**config.mk**
```make
export PLATFORM = ihp-sg13g2
export DESIGN_NAME = bus_arbiter_rr
export DESIGN_NICKNAME = d
export VERILOG_FILES = /design/src/rtl/bus_arbiter_rr.sv
export SDC_FILE = /design/constraint.sdc
export NUM_CORES = 1
export LEC_CHECK = 0
export BUFFER_PORTS_ARGS = -buffer_cell sg13g2_buf_1
export CAP_MARGIN = 20
export CORE_MARGIN = 20
export CORE_UTILIZATION = 30
export DETAILED_ROUTE_END_ITERATION = 7
export GPL_TIMING_DRIVEN = 0
export SYNTH_ARGS = -nofsm -noshare
export SYNTH_HDL_FRONTEND = slang
export SYNTH_SLANG_ARGS = --single-unit
```
**constraint.sdc**
```tcl
create_clock -name clk -period 0.9 [get_ports clk]
set_input_delay 0.18 -clock clk [delete_from_list [all_inputs] [get_ports clk]]
set_output_delay 0.18 -clock clk [all_outputs]
set_load 0.005 [all_outputs]
```
**src/rtl/bus_arbiter_rr.sv**
```systemverilog
// Registered one-hot bus arbiter (round-robin or fixed priority) with time-slice
// preemption, per-owner lock and a forced idle turnaround cycle between owners.
module bus_arbiter_rr #(
  parameter int N_REQ    = 4,
  parameter int MAX_HOLD = 8,
  parameter int RR_MODE  = 1
) (
  input  logic                     clk,
  input  logic                     rst,
  input  logic [N_REQ-1:0]         req,
  input  logic [N_REQ-1:0]         lock,
  output logic [N_REQ-1:0]         grant,
  output logic [$clog2(N_REQ)-1:0] grant_id,
  output logic                     bus_busy,
  output logic                     preempt
);

  localparam int ID_W   = $clog2(N_REQ);
  localparam int HOLD_W = (MAX_HOLD > 0) ? $clog2(MAX_HOLD + 1) : 1;
  localparam logic [HOLD_W-1:0] HOLD_MAX = HOLD_W'(MAX_HOLD);

  typedef enum logic [1:0] {IDLE, GRANT, TURN} state_t;

  state_t              state, state_nxt;
  logic [N_REQ-1:0]    grant_nxt;
  logic [ID_W-1:0]     grant_id_nxt;
  logic                preempt_nxt;
  logic [HOLD_W-1:0]   hold_cnt, hold_nxt;
  logic [ID_W-1:0]     rr_ptr, rr_ptr_nxt;

  logic [ID_W-1:0]     scan_base;
  logic [ID_W-1:0]     cand;
  logic [ID_W-1:0]     win_id;
  logic [N_REQ-1:0]    win_hot;
  logic                win_found;
  logic [ID_W-1:0]     win_next_ptr;
  logic                owner_req;
  logic                competitor;
  logic                owner_locked;
  logic                slice_expired;

  // Fixed priority is just a round-robin scan that always starts at index 0.
  assign scan_base = (RR_MODE != 0) ? rr_ptr : '0;

  always_comb begin
    win_found = 1'b0;
    win_id    = '0;
    win_hot   = '0;
    cand      = '0;
    for (int k = 0; k < N_REQ; k++) begin
      cand = ID_W'((int'(scan_base) + k) % N_REQ);
      if (!win_found && req[cand]) begin
        win_found = 1'b1;
        win_id    = cand;
      end
    end
    win_hot[win_id] = win_found;
  end

  assign win_next_ptr = (win_id == ID_W'(N_REQ - 1)) ? '0 : win_id + 1'b1;

  // While in GRANT the registered one-hot grant doubles as the owner mask.
  assign owner_req     = |(req & grant);
  assign competitor    = |(req & ~grant);
  assign owner_locked  = |(lock & grant);
  assign slice_expired = (MAX_HOLD != 0) && (hold_cnt == HOLD_MAX) &&
                         !owner_locked && competitor;

  always_comb begin
    state_nxt    = state;
    grant_nxt    = grant;
    grant_id_nxt = grant_id;
    preempt_nxt  = 1'b0;
    hold_nxt     = hold_cnt;
    rr_ptr_nxt   = rr_ptr;
    case (state)
      IDLE, TURN: begin
        grant_nxt = '0;
        state_nxt = IDLE;
        if (win_found) begin
          state_nxt    = GRANT;
          grant_nxt    = win_hot;
          grant_id_nxt = win_id;
          hold_nxt     = HOLD_W'(1);
          if (RR_MODE != 0) rr_ptr_nxt = win_next_ptr;
        end
      end
      GRANT: begin
        if (!owner_req) begin
          state_nxt = TURN;
          grant_nxt = '0;
        end else if (slice_expired) begin
          state_nxt   = TURN;
          grant_nxt   = '0;
          preempt_nxt = 1'b1;
        end else if ((MAX_HOLD != 0) && (hold_cnt != HOLD_MAX)) begin
          hold_nxt = hold_cnt + 1'b1;
        end
      end
      default: begin
        state_nxt = IDLE;
        grant_nxt = '0;
      end
    endcase
  end

  always_ff @(posedge clk or posedge rst) begin
    if (rst) begin
      state    <= IDLE;
      grant    <= '0;
      grant_id <= '0;
      bus_busy <= 1'b0;
      preempt  <= 1'b0;
      hold_cnt <= '0;
      rr_ptr   <= '0;
    end else begin
      state    <= state_nxt;
      grant    <= grant_nxt;
      grant_id <= grant_id_nxt;
      bus_busy <= |grant_nxt;
      preempt  <= preempt_nxt;
      hold_cnt <= hold_nxt;
      rr_ptr   <= rr_ptr_nxt;
    end
  end

endmodule

```
==> results of run 1 <==
## metal layers
metal / GRT usage / vias up / wire length [um]
Metal3: 0.0476 / 24 / 1100
Metal4: 0 / 0 / 105
Metal2: 0.0956 / 326 / 1670
Metal5: 0 / - / 0
Metal1: - / 377 / -
## area by class of cell
cell class	instances	share of cell area
clock buffers	5	0.0260
inverters	6	0.0218
multi-input cells	60	0.368
flip-flops and latches	16	0.458
repair buffers	30	0.127
## how the worst max path moves through the flow
stage	from	slack [ns]	to
after floorplan	hold_cnt[3]	0.007	grant[0]
after global placement	req[1]	-0.13	rr_ptr[1]
after CTS	hold_cnt[3]	-0.02	grant[3]
after global routing	hold_cnt[3]	-0.06	grant[3]
after detailed placement	req[2]	-0.15	hold_cnt[2]
final	hold_cnt[3]	0.001	grant[3]
## placed cells by master, fill, tap and decap left out, drive strengths merged
cell type | Yosys | routed
a21o | 4 | 4
a21oi | 7 | 7
a22oi | 5 | 5
and2 | 2 | 2
buf | 1 | 35
dfrbpq | 16 | 16
inv | 6 | 6
mux2 | 1 | 1
nand2 | 3 | 3
nand2b | 7 | 7
nand3 | 6 | 6
nand4 | 3 | 3
nor2 | 6 | 6
nor2b | 2 | 2
nor3 | 2 | 2
nor4 | 3 | 3
o21ai | 5 | 5
or2 | 3 | 3
xnor2 | 1 | 1
## state kept, by name, indices dropped and copies added, names as in the netlist
name	flops
preempt	1
grant_id	2
hold_cnt	4
rr_ptr	2
bus_busy	1
state	2
grant	4
## metrics by stage
stage | power (mW) | hold WS, ns | setup WS, ns | utilization | cells
detailed placement | 2.05 | 0.302 | -0.153 | 0.357 | 102
floorplan | 1.84 | 0.285 | 0.00671 | - | 83
finish | 2.41 | 0.310 | 0.00112 | 0.396 | 117
CTS | 2.35 | 0.312 | -0.0182 | 0.385 | 114
global route | 2.54 | 0.328 | -0.0575 | 0.396 | 117
global placement | 2.02 | 0.297 | -0.126 | 0.353 | 100
## timing repair
action	in CTS	in global routing
endpoints found under the setup margin	10	15
pin swaps	5	16
setup buffers	7	4
gates resized for setup	7	11
## logic make-up after synthesis
kind of cell,Yosys count,synth area share
flip-flops,16,0.546
multiplexers,1,0.0126
AND/OR/NAND/NOR,37,0.247
buffers and inverters,7,0.0316
AO/OA/AOI/OAI,21,0.153
XOR/XNOR,1,0.0101
## worst max-delay path: stages, from the launching register on
cell and delay (ns):
dfrbpq_2 0.20, inv_4 0.03, nor4_2 0.16, nand4_1 0.14
and2_2 0.16, a21o_1 0.11
## power by group through the flow
stage	Clock, mW	Sequential (mW)	Combinational, mW
after floorplan	0	1.42	0.414
after global placement	0	1.44	0.579
after detailed placement	0	1.45	0.598
after CTS	0.258	1.44	0.652
after global routing	0.286	1.48	0.774
final	0.255	1.46	0.691
==> results.txt, run 1 <==
Outcome: complete, no violations
Most frequent cells after synthesis: dfrbpq_1, nand2b_1, a21oi_1, nand3_1, nor2_1
Max-fanout violation count: 0
Synth Area per Inst: 17.3 um^2
Peak VDD IR: 6.91 mV
Crit Path Class: flip-flop to flip-flop
Final Setup Violations: 0
PortBufs: 17
Worst Hold Launch: grant_id[0]
Pwr dens: 1380 nW/um^2
Critical Path AT: 0.97 ns
Flop2flop setup slack: 0.001 ns
Worst rel slew slack: 0.897
Post-Syn Instances: 83
Number of antenna diodes: 0
Hold path endpoint: grant_id[0]
Lkg Pwr: 174 nW
Core footprint: 4410 um^2
Initial antenna violation count: 0
Worst-margin pin slew: 0.258 ns
Maximum fanout along the worst path: 6
HPWL Detailed: 2140 um
Antenna Nets Post-Route: 0
Setup_tns: 0 ns
Ys Warns: 1
Cell variety after synth: 23
Area of the multi-input gates: 642 um^2
Ports: 18
Vias: 727
CTS Sinks: 16
Maximum clock frequency: 1110 MHz
Starting density of the core: 0.325
H-tree levels: 2
Reg2Reg Depth: 5
CTS Hold Bufs: 0
WL final: 2880 um
CP endpoint kind: flip-flop
Die W: 109 um
Vias in the first global route: 730
Synth Net Count: 93
Fraction of layout cells with a size suffix above 1: 0.248
Pin count of the biggest net entering global routing: 9
Internal power: 1.77 mW
Critical Path RT: 0.97 ns
Max Cap Violations: 0
Post-synthesis register bit count: 16
DRC errors left: 0
Clock Pin Slew Worst Setup and Hold Paths: 0.05 ns
RSZ-0062 raised after global routing: yes
GRT overflow: 0
Area contributors post-synth: dfrbpq_1, nand2b_1, a21oi_1
Tap cells: 0
Combinational share of power: 0.287
Post-synthesis sequential area ratio: 0.546
GRT Total Usage: 0.0342
HP Class: flip-flop to flip-flop
Final Hold Viols: 0
Period minus WS final: 0.899 ns
Final net count: 129
Mapped Area: 1440 um^2
CP startpoint kind: flip-flop
Post-synth top flop: dfrbpq_1
Clock Tree Buf Depth: 2
Die Area: 11900 um^2
Switching Fraction: 0.265
FF-to-FF End: grant[3]
Clock group share of total power: 0.106
Fillers: 281
Reg area: 800 um^2
Vias per cell: 6.21
Setup Skew: 0.00485 ns
Wire length of the first global-routing pass: 4400 um
Fin area: 1750 um^2
DR iter-0 viols: 35
Site Rows: 17
Synth-to-Final Area Change: 21.7%
Worst R2R Start: hold_cnt[3]
Tcrit/Tclk final: 0.999
TritonRoute pass-1 iters: 4
Fin. max-slew vios: 0
GPL Wtd Cong: 0.520
Biggest area consumer among synthesized cells: dfrbpq_1
Seq pwr share: 0.608
CTS tree: built
Net load switching power: 0.639 mW
Avg WL per Cell: 24.6 um
Root Buffer: buf_2
Dpl cell area: 1570 um^2
Yosys top cell area share: 0.546
Die height: 109 um
Worst skew pair latency: 0.18 ns
Hold Crit Depth: 1
CTS buffer count: 5
Top-count cell post-synth: dfrbpq_1
Note: power is estimated with default switching activity, not from simulation.
==> run 2, diff against run 1 <==
CTS_BUF_LIST = sg13g2_buf_8   (was not set)
==> run 2 against run 1 <==
The run now ends with negative setup slack unresolved. Clock skew shrank 0.0030 ns. First-iteration DRC count grew 17%. Flip-flop and latch count is the same. Hold slack lost 0.0058 ns. Worst setup slack lost 0.064 ns.
==> results.txt, run 2 (synthesis results as in run 1) <==
Fin area: 1840 um^2
RSZ-0062 raised after global routing: yes
Setup crit end: grant[3]
Outcome: finished with violations
Final Hold Viols: 0
Peak VDD IR: 19.8 mV
Fin. max-slew vios: 0
GRT Total Usage: 0.0342
CP startpoint kind: flip-flop
Die Area: 11900 um^2
Most frequent cells in the layout: buf_1, dfrbpq_1, dfrbpq_2, nand2b_1, nand3_1
Util after Layout: 0.416
GPL Wtd Cong: 0.520
GRT overflow: 0
Final net count: 130
Vias in the first global route: 733
Crit-path leading delay family: simple AND/OR/NAND/NOR gates
Maximum clock frequency: 1040 MHz
Fillers: 268
Antenna Nets Post-Route: 0
Critical Path Source: hold_cnt[3]
PortBufs: 17
Period minus WS final: 0.963 ns
Lkg Pwr: 173 nW
Core footprint: 4410 um^2
CP endpoint kind: flip-flop
Metal2 wire length: 1740 um
Synth-to-Final Area Change: 27.9%
Critical Path RT: 0.92 ns
Critical path buffer and inverter count: 1
Die height: 109 um
Worst rel slew slack: 0.886
Max-fanout violation count: 0
Site Rows: 17
Cells along the critical path: inv_4 > nor4_2 > nand4_1 > and2_2 > a21o_1
Final Setup Violations: 8
TritonRoute pass-1 iters: 4
Metal3 wire len: 1140 um
H-tree levels: 2
CTS buffer count: 5
Pin count of the biggest net entering global routing: 9
Worst Hold Launch: grant_id[0]
Worst skew pair latency: 0.14 ns
Wire length of the first global-routing pass: 4460 um
Reg2Reg Depth: 5
Max Cap Violations: 0
Dpl cell area: 1570 um^2
CTS Sinks: 16
CTS Hold Bufs: 0
Pwr dens: 1500 nW/um^2
DRC errors left: 0
Clock Pin Slew Worst Setup and Hold Paths: 0.02 ns
CP peak stage delay: 0.19 ns
DR iter-0 viols: 41
Setup Skew: 0.00188 ns
HPWL Detailed: 2140 um
Tcrit/Tclk final: 1.07
HP Class: flip-flop to flip-flop
FF-to-FF End: grant[3]
Initial antenna violation count: 0
Avg WL per Cell: 25.2 um
Vias per cell: 6.33
Starting density of the core: 0.325
Number of cells on the critical path: 5
Failing checks: negative setup slack
Crit Path Class: flip-flop to flip-flop
Slowest cell on the critical path: dfrbpq_2
Worst R2R Start: hold_cnt[3]
WL final: 2980 um
Vias: 747
Flop2flop setup slack: -0.06 ns
Biggest regs: grant: 4 flops, hold_cnt: 4 flops
Die W: 109 um
Setup ws final: -0.0626 ns
Routed wl Metal4: 99 um
CTS tree: built
Fraction of layout cells with a size suffix above 1: 0.254
Maximum fanout along the worst path: 6
Worst-margin pin slew: 0.285 ns
Ports: 18
Root Buffer: buf_8
Critical Path AT: 0.98 ns
Tap cells: 0
Clock Tree Buf Depth: 2
Most common cell after layout, fill and taps aside: buf_1
Number of antenna diodes: 0
-- run 2: cell types whose count changed in the layout (fill, tap and decap cells not counted), sizes merged --
cell,change
buf,+1
-- run 2: where the power goes --
group          internal (mW)  switching [mW]
sequential              1.33           0.135
clock                  0.407           0.182
combinational          0.327           0.360
-- run 2: cell type report --
type                            instances  area (um^2)  area share
Buffer                                  1         9.07     0.00494
Clock buffer                            5          118      0.0642
Sequential cell                        16          798       0.435
Timing Repair Buffer                   30          223       0.122
Multi-Input combinational cell         60          650       0.354
Inverter                                6         38.1      0.0208
-- run 2: what timing repair did --
action,in CTS,in global routing
endpoints found under the setup margin,10,14
gates resized for setup,7,12
setup buffers,5,6
pin swaps,4,14
-- run 2: metrics by stage --
stage | setup TNS, ns | setup slack, ns | cells | hold slack (ns) | total power [mW]
2_1_floorplan | 0 | 0.00671 | 83 | 0.285 | 1.84
3_3_place_gp | -1.15 | -0.126 | 100 | 0.297 | 2.02
3_5_place_dp | -1.42 | -0.153 | 102 | 0.302 | 2.05
4_1_cts | -0.0840 | -0.0242 | 112 | 0.308 | 2.68
5_1_grt | -0.939 | -0.128 | 118 | 0.321 | 2.88
6_report | -0.377 | -0.0626 | 118 | 0.304 | 2.75
-- run 2: layer usage --
| layer | global-route usage | share of wire | vias to the layer above |
|---|---|---|---|
| Metal4 | 0 | 0.033 | 0 |
| Metal2 | 0.0944 | 0.59 | 342 |
| Metal1 | - | - | 375 |
| Metal5 | 0 | 0 | - |
| Metal3 | 0.0485 | 0.38 | 30 |
-- run 2: how the worst min path moves through the flow --
stage,end,slack [ns],depth (start not counted)
2_1_floorplan,grant_id[1],0.29,2
3_3_place_gp,grant_id[1],0.30,2
3_5_place_dp,grant_id[0],0.30,1
4_1_cts,grant_id[0],0.31,1
5_1_grt,grant_id[0],0.32,1
6_report,grant_id[0],0.30,1
==> run 3, diff against run 2 <==
CORE_MARGIN = not set   (was 20)
PLACE_DENSITY = 0.47   (was not set)
==> run 3 against run 2 <==
The run now ends clean. Via count decreased by 8.6%. Clock power grew 2%. Clock-buffer cell count unchanged. Critical path type unchanged. Core utilization rose by 0.16 points. Highest routed layer unchanged. First-iteration DRC count is 12% lower.
==> results.txt, run 3 (synthesis results as in run 1) <==
Final net count: 131
CTS Sinks: 16
Grt peak-use layer: Metal2
Max-fanout violation count: 0
Maximum clock frequency: 1130 MHz
GPL Wtd Cong: 0.458
Synth-to-Final Area Change: 28.4%
Setup crit end: grant[0]
Final Setup Violations: 0
H-tree levels: 2
Critical Path AT: 0.90 ns
CTS Hold Bufs: 0
Tap cells: 0
Avg WL per Cell: 24.4 um
Critical Path Source: hold_cnt[3]
Antenna Nets Post-Route: 0
DR iter-0 viols: 36
Hold WS: 0.276 ns
Fin. max-slew vios: 0
Site Rows: 17
CP peak stage delay: 0.19 ns
Die height: 104 um
Die W: 104 um
Most common cell after layout, fill and taps aside: buf_1
Maximum fanout along the worst path: 6
Vias in the first global route: 707
Fin area: 1840 um^2
DRC errors left: 0
Starting density of the core: 0.325
Number of antenna diodes: 0
Reg2Reg Depth: 5
Cells along the critical path: inv_4 > nor4_2 > nand4_1 > and2_2 > a21o_1
Period minus WS final: 0.881 ns
Tcrit/Tclk final: 0.979
Worst R2R Start: hold_cnt[3]
TritonRoute pass-1 iters: 4
GRT Total Usage: 0.0408
Initial antenna violation count: 0
Dpl cell area: 1570 um^2
FF-to-FF End: grant[0]
Most frequent cells in the layout: buf_1, dfrbpq_2, nand2b_1, dfrbpq_1
Metal2 Usage GRT: 0.108
GRT overflow: 0
Peak VDD IR: 7.54 mV
Worst-margin pin slew: 0.286 ns
Outcome: complete, no violations
Flop2flop setup slack: 0.02 ns
RSZ-0062 raised after global routing: yes
CP endpoint kind: flip-flop
Biggest regs: grant: 4 flops, hold_cnt: 4 flops
Lkg Pwr: 165 nW
Clock Pin Slew Worst Setup and Hold Paths: 0.02 ns
Vias: 683
Pin count of the biggest net entering global routing: 9
CTS buffer count: 5
Pwr dens: 1490 nW/um^2
Max Cap Violations: 0
Setup Skew: 0.000889 ns
Clock Tree Buf Depth: 2
Wire length of the first global-routing pass: 4650 um
Final Hold Viols: 0
Root Buffer: buf_8
Slowest cell on the critical path: dfrbpq_2
Crit Path Class: flip-flop to flip-flop
CP startpoint kind: flip-flop
WL final: 2910 um
Vias per cell: 5.74
Placement Setup Slack: -0.145 ns
Setup ws final: 0.0187 ns
Metal4 Use GR: 0
Die Area: 10900 um^2
Core footprint: 4410 um^2
Worst skew pair latency: 0.14 ns
CTS tree: built
Ports: 18
HPWL Detailed: 2090 um
PortBufs: 17
HP Class: input pin to async pin
Worst rel slew slack: 0.886
Critical Path RT: 0.92 ns
Fraction of layout cells with a size suffix above 1: 0.252
Grt Metal3 use: 0.0613
run 3: routing by layer:
layer | wire length, um | vias to the layer above
Metal3 | 1230 | 2
Metal1 | - | 382
Metal2 | 1670 | 299
Metal5 | 0 | -
Metal4 | 12 | 0
run 3: worst min path at each step:
stage,to,cells after the start,startpoint,slack (ns)
after detailed placement,grant_id[1],2,grant_id[1],0.29
after CTS,state[1],2,rst,0.28
after global routing,state[1],2,rst,0.29
after floorplan,grant_id[1],2,grant_id[1],0.29
final,state[1],2,rst,0.28
after global placement,grant_id[1],2,grant_id[1],0.29
run 3: per-stage QoR:
step	instances	setup TNS, ns	power (mW)	utilization
2_1_floorplan	83	0	1.84	-
3_3_place_gp	100	-1.47	2.04	0.353
3_5_place_dp	102	-2.34	2.04	0.357
4_1_cts	116	-0.0534	2.73	0.405
5_1_grt	119	-0.481	2.92	0.418
6_report	119	0	2.75	0.418
run 3: power breakdown:
group	internal (mW)	total [mW]	switching [mW]
logic	0.337	0.699	0.362
clock network	0.408	0.602	0.195
registers	1.33	1.45	0.117
total	2.08	2.75	0.674
run 3: repair_timing:
| action | in CTS | in global routing |
|---|---|---|
| gates resized for setup | 9 | 10 |
| endpoints found under the setup margin | 10 | 22 |
| pin swaps | 7 | 15 |
| setup buffers | 9 | 5 |
run 3: critical path, delay by kind of cell, from the launching register on:
kind                   cells  cell delay (ns)
AO/OA/AOI/OAI              1             0.12
buffers and inverters      1             0.03
flip-flops                 1             0.19
AND/OR/NAND/NOR            3             0.42
run 3: final cells by class:
cell class / instances / area (um^2)
clock buffers: 5 / 118
flip-flops and latches: 16 / 800
fillers: 301 / 2570
multi-input cells: 60 / 650
inverters: 6 / 38.1
repair buffers: 32 / 238
